==> config.mk <==
export PLATFORM = ihp-sg13g2
export DESIGN_NAME = rx_pkt_scheduler
export DESIGN_NICKNAME = d
export VERILOG_FILES = /design/src/rtl/rx_pkt_scheduler.sv
export SDC_FILE = /design/constraint.sdc
export NUM_CORES = 1
export LEC_CHECK = 0
export BUFFER_PORTS_ARGS = -buffer_cell sg13g2_buf_2
export CAP_MARGIN = 20
export CORE_MARGIN = 20
export CORE_UTILIZATION = 40
export DETAILED_ROUTE_END_ITERATION = 6
export SLEW_MARGIN = 20
export SYNTH_ARGS = -nofsm -noshare
export SYNTH_HDL_FRONTEND = slang
export SYNTH_SLANG_ARGS = --single-unit
==> constraint.sdc <==
create_clock -name rxclk -period 1.1 [get_ports rxclk]
set_input_delay 0.11 -clock rxclk [delete_from_list [all_inputs] [get_ports rxclk]]
set_output_delay 0.11 -clock rxclk [all_outputs]
set_load 0.01 [all_outputs]
==> src/rtl/rx_pkt_scheduler.sv <==
// Packet scheduler for the rx channel/command FIFOs: picks one eligible source,
// starts the packet builder, and holds the selection until pkt_done or watchdog abort.
module rx_pkt_scheduler #(
    parameter int NUM_CHAN = 1,
    parameter int CMD_PRIO = 1,
    parameter int TIMEOUT  = 1023
) (
    input  logic              rxclk,
    input  logic              reset,
    input  logic [NUM_CHAN:0] chan_empty,
    input  logic [NUM_CHAN:0] chan_enable,
    input  logic              have_space,
    input  logic              pkt_done,
    input  logic              clear_status,
    output logic [3:0]        rd_select,
    output logic              start,
    output logic              busy,
    output logic [15:0]       grant_count,
    output logic              timeout_err
);

    localparam int         NUM_SRC = NUM_CHAN + 1;
    localparam logic [3:0] CMD_IDX = 4'(NUM_CHAN);
    localparam logic [9:0] WD_LAST = 10'(TIMEOUT - 1);

    typedef enum logic [1:0] {
        ST_IDLE      = 2'd0,
        ST_GRANT     = 2'd1,
        ST_WAIT_DONE = 2'd2,
        ST_HOLDOFF   = 2'd3
    } state_t;

    state_t      state_q;
    logic [3:0]  rd_select_q;
    logic [3:0]  last_q;
    logic        start_q;
    logic        busy_q;
    logic        timeout_err_q;
    logic [15:0] grant_count_q;
    logic [9:0]  wd_cnt_q;

    logic [15:0] elig_s;
    logic [15:0] scan_s;
    logic [3:0]  win_s;
    logic        win_valid_s;
    logic        upd_last_s;
    logic [4:0]  idx_s;

    // Winner selection: command priority override, else round-robin after last_q.
    always_comb begin
        elig_s      = 16'(chan_enable & ~chan_empty);
        scan_s      = elig_s;
        win_s       = 4'd0;
        win_valid_s = 1'b0;
        upd_last_s  = 1'b0;
        idx_s       = 5'd0;
        if (CMD_PRIO != 0) begin
            scan_s[CMD_IDX] = 1'b0;
        end else begin
            scan_s = elig_s;
        end
        if ((CMD_PRIO != 0) && elig_s[CMD_IDX]) begin
            win_s       = CMD_IDX;
            win_valid_s = 1'b1;
        end else begin
            // Scan farthest-first so the nearest eligible index overwrites the result.
            for (int k = NUM_SRC; k >= 1; k--) begin
                idx_s = {1'b0, last_q} + 5'(k);
                if (idx_s >= 5'(NUM_SRC)) begin
                    idx_s = idx_s - 5'(NUM_SRC);
                end else begin
                    idx_s = idx_s;
                end
                if (scan_s[idx_s[3:0]]) begin
                    win_s       = idx_s[3:0];
                    win_valid_s = 1'b1;
                    upd_last_s  = 1'b1;
                end else begin
                    win_s = win_s;
                end
            end
        end
    end

    // Scheduler FSM with registered outputs and watchdog.
    always_ff @(posedge rxclk) begin
        if (reset) begin
            state_q       <= ST_IDLE;
            rd_select_q   <= 4'd0;
            last_q        <= CMD_IDX;
            start_q       <= 1'b0;
            busy_q        <= 1'b0;
            timeout_err_q <= 1'b0;
            grant_count_q <= 16'd0;
            wd_cnt_q      <= 10'd0;
        end else begin
            start_q <= 1'b0;
            // A set later in this block overrides the clear.
            if (clear_status) begin
                timeout_err_q <= 1'b0;
            end
            case (state_q)
                ST_IDLE: begin
                    if (have_space && win_valid_s) begin
                        rd_select_q <= win_s;
                        if (upd_last_s) begin
                            last_q <= win_s;
                        end
                        start_q <= 1'b1;
                        busy_q  <= 1'b1;
                        state_q <= ST_GRANT;
                    end
                end
                ST_GRANT: begin
                    grant_count_q <= grant_count_q + 16'd1;
                    wd_cnt_q      <= 10'd0;
                    state_q       <= ST_WAIT_DONE;
                end
                ST_WAIT_DONE: begin
                    if (pkt_done) begin
                        state_q <= ST_HOLDOFF;
                    end else if (wd_cnt_q == WD_LAST) begin
                        timeout_err_q <= 1'b1;
                        state_q       <= ST_HOLDOFF;
                    end else begin
                        wd_cnt_q <= wd_cnt_q + 10'd1;
                    end
                end
                ST_HOLDOFF: begin
                    busy_q  <= 1'b0;
                    state_q <= ST_IDLE;
                end
                default: begin
                    busy_q  <= 1'b0;
                    state_q <= ST_IDLE;
                end
            endcase
        end
    end

    assign rd_select   = rd_select_q;
    assign start       = start_q;
    assign busy        = busy_q;
    assign grant_count = grant_count_q;
    assign timeout_err = timeout_err_q;

endmodule
==> summary.md, run 1 <==
| Metric | Value |
|---|---|
| Outcome | `finished clean` |
| Period utilization | `0.975` |
| Core ar. | `about 0.0073 mm^2` |
| Synth Cell Area | `0.00310 mm^2` |
| Share of layout cells above drive strength 1 | `0.166` |
| Port bufs | `28` |
| CTS Sinks | `32` |
| Worst Hold Class | `in2reg` |
| Hold EP | `grant_count[12]` |
| WP data arrival | `between 1 and 1.5 ns` |
| Sequential area share after synthesis | `0.506` |
| Hold Crit Start | `reset` |
| Total GRT Usage | `0.0488` |
| Via count | `roughly 1400` |
| HPWL after DPL | `approximately 4.3 mm` |
| Critical Path Source Type | `register` |
| Die height | `between 100 and 150 um` |
| CP Data Required Time | `1.20 ns` |
| Fmax | `0.932 GHz` |
| CP endpoint kind | `register` |
| Reg clk slew, reported paths | `approximately 0.040 ns` |
| Synth warnings | `1` |
| Clk root buf | `buf_4` |
| Antenna-violating nets left | `0` |
| RSZ-0062 raised after global routing | `true` |
| # DRC | `0` |
| Ratio of total power to cell area | `approximately 600 mW/mm^2` |
| Fin. Hold Viols | `0` |
| Post-synthesis register bit count | `32` |
| Initial DRC Count | `63` |
| Setup Viol. Count Final | `0` |
| Via-per-instance ratio | `roughly 5.1` |
| Routability cong. | `roughly 0.51` |
| Num CTS Buffers | `9` |
| Maximum VDD drop | `5080 uV` |
| Die area | `0.0164 mm^2` |
| Slew HR | `0.897` |
| First-pass GRT wire length | `approximately 8.6 mm` |
| WHS | `0.0611 ns` |
| # Taps | `0` |
| Initial core utilization | `0.426` |
| DR pass1 iterations | `4` |
| Vias in the first global route | `~1400` |
| Worst-Skew Late Latency | `0.22 ns` |
| Nets | `approximately 290` |
| # H-tree levels | `3` |
| Reg-to-reg endpoint | `grant_count[15]` |
| Final critical-path required period | `approximately 1.1 ns` |
| Worst-Margin Slew | `around 0.26 ns` |
| Clock Path Buffers | `2` |
| Fill cells | `roughly 430` |
| Area delta synth->final | `25.1%` |
| Hold path cells | `2` |
| Syn Inst Count | `between 150 and 200` |
| # Max-Cap Violations | `0` |
| Die X | `around 130 um` |
| CTS tree | `built` |
| Initial antenna violation count | `0` |
| Antenna cells | `0` |
| Reg2reg start | `grant_count[10]` |
| R2r worst-path depth | `4` |
| Reg-to-reg slack, setup | `around 0.028 ns` |
| Largest net degree at the start of global routing | `9` |
| Avg WL per Cell | `a little under 20 um` |
| CP Class | `reg2reg` |
| Post-synthesis cell type count | `29` |
| Critical Path Fanout Max | `4` |
| Cts hold-fix bufs | `0` |
| Grt total ovfl | `0` |
| Total negative slack | `0 ns` |
| Static leakage | `223 nW` |
| Avg Cell Area, Syn | `between 15 and 20 um^2` |
| Max-fanout violation count | `0` |
| Site row count | `22` |
| Total wire length | `between 5 and 6 mm` |
| Worst clock skew | `~0.0033 ns` |
| Pins over their slew limit | `0` |
| IO Count | `32` |
## worst max path at each step
stage / start / endpoint / cells past startpoint
4_1_cts: state_q[0] / grant_count[13] / 4
2_1_floorplan: state_q[0] / grant_count[10] / 7
3_5_place_dp: state_q[0] / grant_count[13] / 4
3_3_place_gp: grant_count[10] / grant_count[15] / 4
6_report: grant_count[10] / grant_count[15] / 4
5_1_grt: state_q[0] / wd_cnt_q[6] / 4
## layout by cell type, fill, tap and decap left out, types with 2 or more instances in the layout
master    netlist  layout
nand2_1        11      10
xor2_1          4       4
a21oi_1        13      13
buf_2           0      30
and2_1          5       5
o21ai_1         9       9
dfrbpq_1       32      32
buf_1           8      30
or3_1           6       6
nand2b_1        8       8
xnor2_1         5       5
nor4_1          5       2
mux2_1          9       9
inv_1           8       8
nand3_1         7       7
nand4_1         6       6
tiehi           1      32
nor2_1         24      24
tielo           1       3
nor4_2          0       3
nor3_1          3       3
and4_2          1       2
buf_4           1       9
nor2b_1        10      10
## through the flow
step	worst slack, ns	std cells	total power [mW]	area, um^2	util
final	0.0276	277	2.29	3880	0.533
after global routing	-0.0309	277	2.38	3880	0.533
after CTS	0.0286	276	2.31	3830	0.527
after detailed placement	0.0453	267	1.74	3700	0.509
after global placement	0.0624	267	1.74	3700	0.509
after floorplan	0.0224	219	1.71	3340	-
## critical path, stage by stage (launching register included)
cell and delay, ns:
dfrbpq_1 0.20, and4_2 0.22, nand4_1 0.16, nor3_1 0.18
mux2_1 0.20
## report_power, final
| group | switching (mW) | internal, mW |
|---|---|---|
| Combinational | 0.0795 | 0.0450 |
| Sequential | 0.00823 | 1.60 |
| Clock | 0.261 | 0.298 |
| Total | 0.349 | 1.94 |
## registers in the layout, indices dropped and copies added, names as in the netlist
register     flops
rd_select        1
start            1
wd_cnt_q        10
busy             1
state_q          2
grant_count     16
timeout_err      1
## per-layer routing
layer,up-vias,GRT usage,routed length [um]
Metal3,10,0.0737,2230
Metal5,-,0,0
Metal4,0,0,38
Metal1,805,-,-
Metal2,594,0.128,3180
## synth_stat cells
master,number,share of area
a21oi_1,13,0.038
nand2b_1,8,0.023
nor3_1,3,0.0088
a221oi_1,1,0.0047
nor4_1,5,0.018
and4_1,2,0.0094
o21ai_1,9,0.026
dfrbpq_1,32,0.51
or4_1,1,0.0047
xor2_1,4,0.019
tielo,1,0.0023
and2_1,5,0.015
mux2_1,9,0.053
xnor2_1,5,0.023
inv_1,8,0.014
and4_2,1,0.0053
nand3_1,7,0.021
tiehi,1,0.0023
or3_1,6,0.025
nand4_1,6,0.021
nor2_1,24,0.056
nor2b_1,10,0.029
nand2_1,11,0.026
buf_8,2,0.015
or2_1,1,0.0029
nand3b_1,1,0.0041
nor2b_2,1,0.0041
buf_4,1,0.0047
buf_1,8,0.019
## layout make-up
class                           count  area [um^2]  area share
Multi-Input combinational cell    133         1390       0.359
Tie cell                           35          254      0.0655
Clock buffer                        9          131      0.0337
Inverter                            8         43.5      0.0112
Sequential cell                    32         1570       0.404
Timing Repair Buffer               60          490       0.126
## what timing repair did
action                     4_1_cts  5_1_grt
resized for setup                0        6
setup endpoints to repair        0       11
setup buffers                    0        1
## cells by family (layout without fill, tap and decap cells)
kind of cell    after synthesis  after routing  share of synthesized area
simple gates                 92             92                      0.272
flops                        32             32                      0.506
compound gates               23             23                     0.0691
buf+inv                      19             77                     0.0527
xor+xnor                      9              9                     0.0422
mux                           9              9                     0.0527
other cells                   2             35                    0.00469
No activity file was read; power rests on OpenSTA's default activity.
==> run 2, diff against run 1 <==
--- a/config.mk
+++ b/config.mk
@@ -10,4 +10,5 @@
 export CORE_MARGIN = 20
 export CORE_UTILIZATION = 40
+export CTS_CLUSTER_SIZE = 7
 export DETAILED_ROUTE_END_ITERATION = 6
 export SLEW_MARGIN = 20
==> constraint.sdc (replaced) <==
create_clock -name rxclk -period 1.1 [get_ports rxclk]
set_input_delay 0 -clock rxclk [delete_from_list [all_inputs] [get_ports rxclk]]
set_output_delay 0 -clock rxclk [all_outputs]
set_load 0.01 [all_outputs]
==> run 2 against run 1 <==
  * Register-to-register slack worse by 0.02 ns
  * Final area fell by 0.52%
  * Via count down 2.3%
  * Largest cell class unchanged
==> summary.md, run 2 (synthesis results as in run 1) <==
| Metric | Value |
|---|---|
| WP data arrival | `1.18 ns (about the same)` |
| Num CTS Buffers | `9 (unchanged)` |
| Post-route cell area | `0.00386 mm^2 (was 0.00388 mm^2)` |
| Max reg flops | `16 (unchanged)` |
| HPWL after DPL | `4.09 mm (was 4.26 mm)` |
| Pins over their slew limit | `0 (unchanged)` |
| Max-fanout violation count | `0 (unchanged)` |
| # H-tree levels | `3 (unchanged)` |
| # DRC | `0 (unchanged)` |
| Worst clock skew | `0.00303 ns (was 0.00333 ns)` |
| Switching Fraction | `0.152 (about the same)` |
| # Taps | `0 (unchanged)` |
| Share of layout cells above drive strength 1 | `0.158 (was 0.166)` |
| Core ar. | `0.00726 mm^2 (unchanged)` |
| CP endpoint kind | `register (unchanged)` |
| Setup Viol. Count Final | `0 (unchanged)` |
| Post-DP Area | `0.00365 mm^2 (was 0.00370 mm^2)` |
| Worst-Margin Slew | `0.282 ns (was 0.259 ns)` |
| Period utilization | `0.990 (was 0.975)` |
| First-pass GRT wire length | `8.14 mm (was 8.57 mm)` |
| Fill cells | `434 (was 433)` |
| Clock Path Buffers | `2 (unchanged)` |
| Initial DRC Count | `45 (was 63)` |
| CTS tree | `built (unchanged)` |
| Reg clk slew, reported paths | `0.04 ns (about the same)` |
| Ratio of total power to cell area | `595 mW/mm^2 (was 590 mW/mm^2)` |
| IO Count | `32 (unchanged)` |
| Routability cong. | `0.508 (was 0.513)` |
| Antenna cells | `0 (unchanged)` |
| CP Data Required Time | `1.19 ns (was 1.20 ns)` |
| Crit path largest cell delay | `0.30 ns (was 0.22 ns)` |
| Area delta synth->final | `24.5% (was 25.1%)` |
| CP Class | `reg2reg (unchanged)` |
| Initial core utilization | `0.426 (unchanged)` |
| Static leakage | `226 nW (was 223 nW)` |
| Clock network power share | `0.244 (about the same)` |
| Gate power share | `0.057 (was 0.054)` |
| Avg WL per Cell | `18.8 um (was 19.7 um)` |
| Via-per-instance ratio | `5.04 (was 5.09)` |
| Reg-to-reg slack, setup | `0.01 ns (was 0.03 ns)` |
| Maximum VDD drop | `6530 uV (was 5080 uV)` |
| Most frequent cells in the layout | `dfrbpq_1 (32), tiehi (32), buf_2 (29) (was dfrbpq_1 (32), tiehi (32), buf_2 (30), buf_1 (30), nor2_1 (24))` |
| Fin. Hold Viols | `0 (unchanged)` |
| Critical Path Fanout Max | `4 (unchanged)` |
| Critical Path Source Type | `register (unchanged)` |
| Worst-Skew Late Latency | `0.22 ns (about the same)` |
| Antenna-violating nets left | `0 (unchanged)` |
| Sequential fraction of design power | `0.699 (was 0.701)` |
| Site row count | `22 (unchanged)` |
| WHS | `0.0332 ns (was 0.0611 ns)` |
| Total wire length | `5.14 mm (was 5.44 mm)` |
| Fmax | `0.918 GHz (was 0.932 GHz)` |
| Worst Hold Class | `in2reg (unchanged)` |
| FF+latch area | `0.00157 mm^2 (unchanged)` |
| Largest net degree at the start of global routing | `9 (unchanged)` |
| Vias in the first global route | `1440 (was 1449)` |
| Final critical-path required period | `1.09 ns (was 1.07 ns)` |
| CP cell instances | `nand4_1, nor4_1, nand4_1, a21oi_1 (was and4_2, nand4_1, nor3_1, mux2_1)` |
| Nets | `284 (was 288)` |
| Setup WS pre-CTS | `0.0370 ns (was 0.0453 ns)` |
| Total GRT Usage | `0.0454 (was 0.0488)` |
| Total negative slack | `0 ns (unchanged)` |
| Internal cell power | `1.95 mW (was 1.94 mW)` |
| # Max-Cap Violations | `0 (unchanged)` |
| Outcome | `finished clean (unchanged)` |
| Via count | `1376 (was 1409)` |
| DR pass1 iterations | `4 (unchanged)` |
| Initial antenna violation count | `0 (unchanged)` |
| Most common cell on crit path | `nand4_1` |
| RSZ-0062 raised after global routing | `true (unchanged)` |
| Slowest CP cell | `nor4_1 (was and4_2)` |
| Die X | `128 um (unchanged)` |
| Clk root buf | `buf_4 (unchanged)` |
| Die height | `128 um (unchanged)` |
| Port bufs | `28 (unchanged)` |
| Die area | `0.0164 mm^2 (unchanged)` |
| Final worst setup slack | `0.0106 ns (was 0.0276 ns)` |
| Psw | `348 uW (was 349 uW)` |
| Grt total ovfl | `0 (unchanged)` |
| CTS Sinks | `32 (unchanged)` |
| Footprint of the multi-input gates | `0.00136 mm^2 (was 0.00139 mm^2)` |
| Slew HR | `0.887 (was 0.897)` |
[run 2: cell count changes in the layout (fill, tap and decap cells not counted), sizes merged]
| cell | before | now |
|---|---|---|
| dlygate4sd3 | 0 | 4 |
| buf | 69 | 61 |
[run 2: path summary, 6_finish.rpt]
kind | end | cells after the start | startpoint
max | wd_cnt_q[9] | 4 | wd_cnt_q[6]
min | rd_select[0] | 4 | chan_enable[1]
min reg2reg | rd_select[0] | 2 | rd_select[0]
max reg2reg | wd_cnt_q[9] | 4 | wd_cnt_q[6]
[run 2: area by class of cell]
class,count,area share
clock buffer,9,0.0339
inverter,8,0.0113
multi-input combinational,133,0.354
sequential,32,0.407
tie,35,0.0659
timing repair buffer,56,0.128
[run 2: power by group through the flow]
stage	Sequential, mW	Combinational [mW]	Clock (mW)
after detailed placement	1.62	0.119	0
final	1.60	0.130	0.560
after floorplan	1.62	0.0878	0
after global placement	1.62	0.118	0
after global routing	1.60	0.148	0.631
after CTS	1.60	0.128	0.584
[run 2: worst max-delay path: cells and delay by family, from the launching register on]
kind	cells	cell delay, ns
flip-flops	1	0.21
AND/OR/NAND/NOR	3	0.68
AO/OA/AOI/OAI	1	0.09
[run 2: timing repair]
item                                    4_1_cts  5_1_grt
gates resized for setup                       0        3
hold buffers                                  4        0
hold endpoints to repair                      4        0
endpoints found under the setup margin        0        9
setup buffers                                 0        0
[run 2: through the flow]
stage | power, mW | cells | utilization
after CTS | 2.32 | 273 | 0.529
final | 2.29 | 273 | 0.531
after floorplan | 1.71 | 219 | -
after global placement | 1.74 | 260 | 0.502
after detailed placement | 1.74 | 260 | 0.502
after global routing | 2.38 | 273 | 0.531
[run 2: layer usage]
| metal | GRT usage | vias to the layer above | wire, um |
|---|---|---|---|
| Metal2 | 0.115 | 567 | 2890 |
| Metal3 | 0.0719 | 12 | 2180 |
| Metal4 | 0 | 0 | 57 |
| Metal1 | - | 797 | - |
| Metal5 | 0 | - | 0 |
==> run 3, diff against run 2 <==
CTS_CLUSTER_DIAMETER = 40   (was unset)
clock period = 0.95 ns   (was 1.1 ns; I/O delays follow)
==> run 3 against run 2 <==
  * The flow now finishes with violations (negative setup slack)
  * Routed wire length grew 7.6%
  * Hold slack improved by 0.016 ns
  * Utilization grew 5.6 points
  * Largest cell class unchanged
  * Sequential power increased by 16%
  * Combinational power increased by 42%
  * Critical path depth rose by 2
  * Total power rose by 17%
  * Global-route usage grew 0.33 points
==> summary.md, run 3 (synthesis results as in run 1) <==
| Metric | Value |
|---|---|
| Outcome | `complete, but fails checks (was finished clean)` |
| Violated checks | `negative setup slack` |
| Worst-Margin Slew | `0.170 ns (was 0.282 ns)` |
| CP Data Required Time | `1.05 ns (was 1.19 ns)` |
| First-pass GRT wire length | `8.63 mm (was 8.14 mm)` |
| Area delta synth->final | `37.7% (was 24.5%)` |
| Nets | `322 (was 284)` |
| # H-tree levels | `3 (unchanged)` |
| Most common cell on crit path | `buf_2 (was nand4_1)` |
| Metal4 wire length | `118 um (was 57 um)` |
| Total GRT Usage | `0.0487 (was 0.0454)` |
| Critical Path Fanout Max | `2 (was 4)` |
| Slowest CP cell | `dfrbpq_1 (was nor4_1)` |
| Most frequent cells in the layout | `buf_1 (50), buf_2 (37), tiehi (32) (was dfrbpq_1 (32), tiehi (32), buf_2 (29))` |
| CP cell instances | `nand4_1, buf_2, buf_2, or4_1, o21ai_1, a21oi_1 (was nand4_1, nor4_1, nand4_1, a21oi_1)` |
| Fmax | `1.02 GHz (was 0.918 GHz)` |
| CTS tree | `built (unchanged)` |
| Num CTS Buffers | `9 (unchanged)` |
| Clk root buf | `buf_4 (unchanged)` |
| Initial core utilization | `0.426 (unchanged)` |
| WP data arrival | `1.08 ns (was 1.18 ns)` |
| Reg clk slew, reported paths | `0.04 ns (about the same)` |
| CTS Sinks | `32 (unchanged)` |
| Pins over their slew limit | `0 (unchanged)` |
| Slew HR | `0.932 (was 0.887)` |
| Initial DRC Count | `90 (was 45)` |
| Routed Metal3 length | `2.29 mm (was 2.18 mm)` |
| Max reg flops | `16 (unchanged)` |
| Layout Utilization | `0.587 (was 0.531)` |
| Fin. Hold Viols | `0 (unchanged)` |
| Core ar. | `0.00726 mm^2 (unchanged)` |
| Die X | `128 um (unchanged)` |
| Worst Hold Class | `in2reg (unchanged)` |
| WHS | `0.0489 ns (was 0.0332 ns)` |
| Commonest non-fill, non-tap cell in the layout | `buf_1` |
| Avg WL per Cell | `17.8 um (was 18.8 um)` |
| Crit path largest cell delay | `0.19 ns (was 0.30 ns)` |
| RSZ-0062 raised after global routing | `true (unchanged)` |
| Metal2 wire length | `3.12 mm (was 2.89 mm)` |
| Final worst setup slack | `-0.0330 ns (was 0.0106 ns)` |
| Maximum VDD drop | `4510 uV (was 6530 uV)` |
| # Taps | `0 (unchanged)` |
| Worst clock skew | `0.00412 ns (was 0.00303 ns)` |
| Ratio of total power to cell area | `631 mW/mm^2 (was 595 mW/mm^2)` |
| Clock Path Buffers | `2 (unchanged)` |
| Static leakage | `203 nW (was 226 nW)` |
| Die height | `128 um (unchanged)` |
| DR pass1 iterations | `4 (unchanged)` |
| Via count | `1503 (was 1376)` |
| Critical Path Source Type | `register (unchanged)` |
| Initial antenna violation count | `0 (unchanged)` |
| # DRC | `0 (unchanged)` |
| Via-per-instance ratio | `4.83 (was 5.04)` |
| CP endpoint kind | `register (unchanged)` |
| Finished Layout Cells | `311 (was 273)` |
| Total wire length | `5.52 mm (was 5.14 mm)` |
| Total negative slack | `-0.129 ns (was 0 ns)` |
| Worst-Skew Late Latency | `0.22 ns (about the same)` |
| Port bufs | `28 (unchanged)` |
| Placed cells | `283 (was 260)` |
| Grt total ovfl | `0 (unchanged)` |
| Final critical-path required period | `0.983 ns (was 1.09 ns)` |
| HPWL after DPL | `4.13 mm (was 4.09 mm)` |
| # Max-Cap Violations | `0 (unchanged)` |
| Setup Viol. Count Final | `9 (was 0)` |
| Period utilization | `1.03 (was 0.990)` |
| IO Count | `32 (unchanged)` |
| Largest net degree at the start of global routing | `9 (unchanged)` |
| Die area | `0.0164 mm^2 (unchanged)` |
| Share of layout cells above drive strength 1 | `0.212 (was 0.158)` |
| Routability cong. | `0.510 (was 0.508)` |
| Max-fanout violation count | `0 (unchanged)` |
| Antenna cells | `0 (unchanged)` |
| Vias in the first global route | `1530 (was 1440)` |
| Site row count | `22 (unchanged)` |
| CP Class | `reg2reg (unchanged)` |
| Setup WS pre-CTS | `-0.0819 ns (was 0.0370 ns)` |
| Antenna-violating nets left | `0 (unchanged)` |
## run 3: routing by layer
metal,GRT usage,part of all wire
Metal5,0,0
Metal4,0,0.021
Metal3,0.0815,0.41
Metal2,0.117,0.56
## run 3: stage by stage
stage / total power, mW / cell area [um^2]
2_1_floorplan: 1.98 / 3360
3_3_place_gp: 2.02 / 3850
3_5_place_dp: 2.03 / 3850
4_1_cts: 2.69 / 4070
5_1_grt: 2.80 / 4260
6_report: 2.69 / 4260
## run 3: worst max-delay path: cells and delay by family, from the launching register on
kind / cells / cell delay, ns
buf+inv: 2 / 0.20
flops: 1 / 0.19
simple gates: 2 / 0.32
compound gates: 2 / 0.16
## run 3: layout make-up
type	count	area (um^2)
tie cells	35	254
inverters	8	43.5
flip-flops and latches	32	1570
repair buffers	94	816
clock buffers	9	131
fillers	419	3000
multi-input cells	133	1450
## run 3: what timing repair did
item	4_1_cts	5_1_grt
endpoints found under the hold margin	4	1
setup buffers	4	12
hold buffers	3	1
pin swaps	10	14
endpoints found under the setup margin	14	20
resized for setup	5	15
## run 3: where the power goes
part | total [mW] | internal, mW | switching (mW)
combinational | 0.184 | 0.0814 | 0.103
clock | 0.651 | 0.345 | 0.305
sequential | 1.85 | 1.85 | 0.00610
## run 3: final timing paths
kind | from | end | slack, ns | cells after the start
setup / recovery | wd_cnt_q[2] | wd_cnt_q[9] | -0.03 | 6
hold / removal | chan_enable[1] | rd_select[0] | 0.05 | 4
setup reg to reg | wd_cnt_q[2] | wd_cnt_q[9] | -0.03 | 6
hold reg to reg | timeout_err | timeout_err | 0.31 | 2
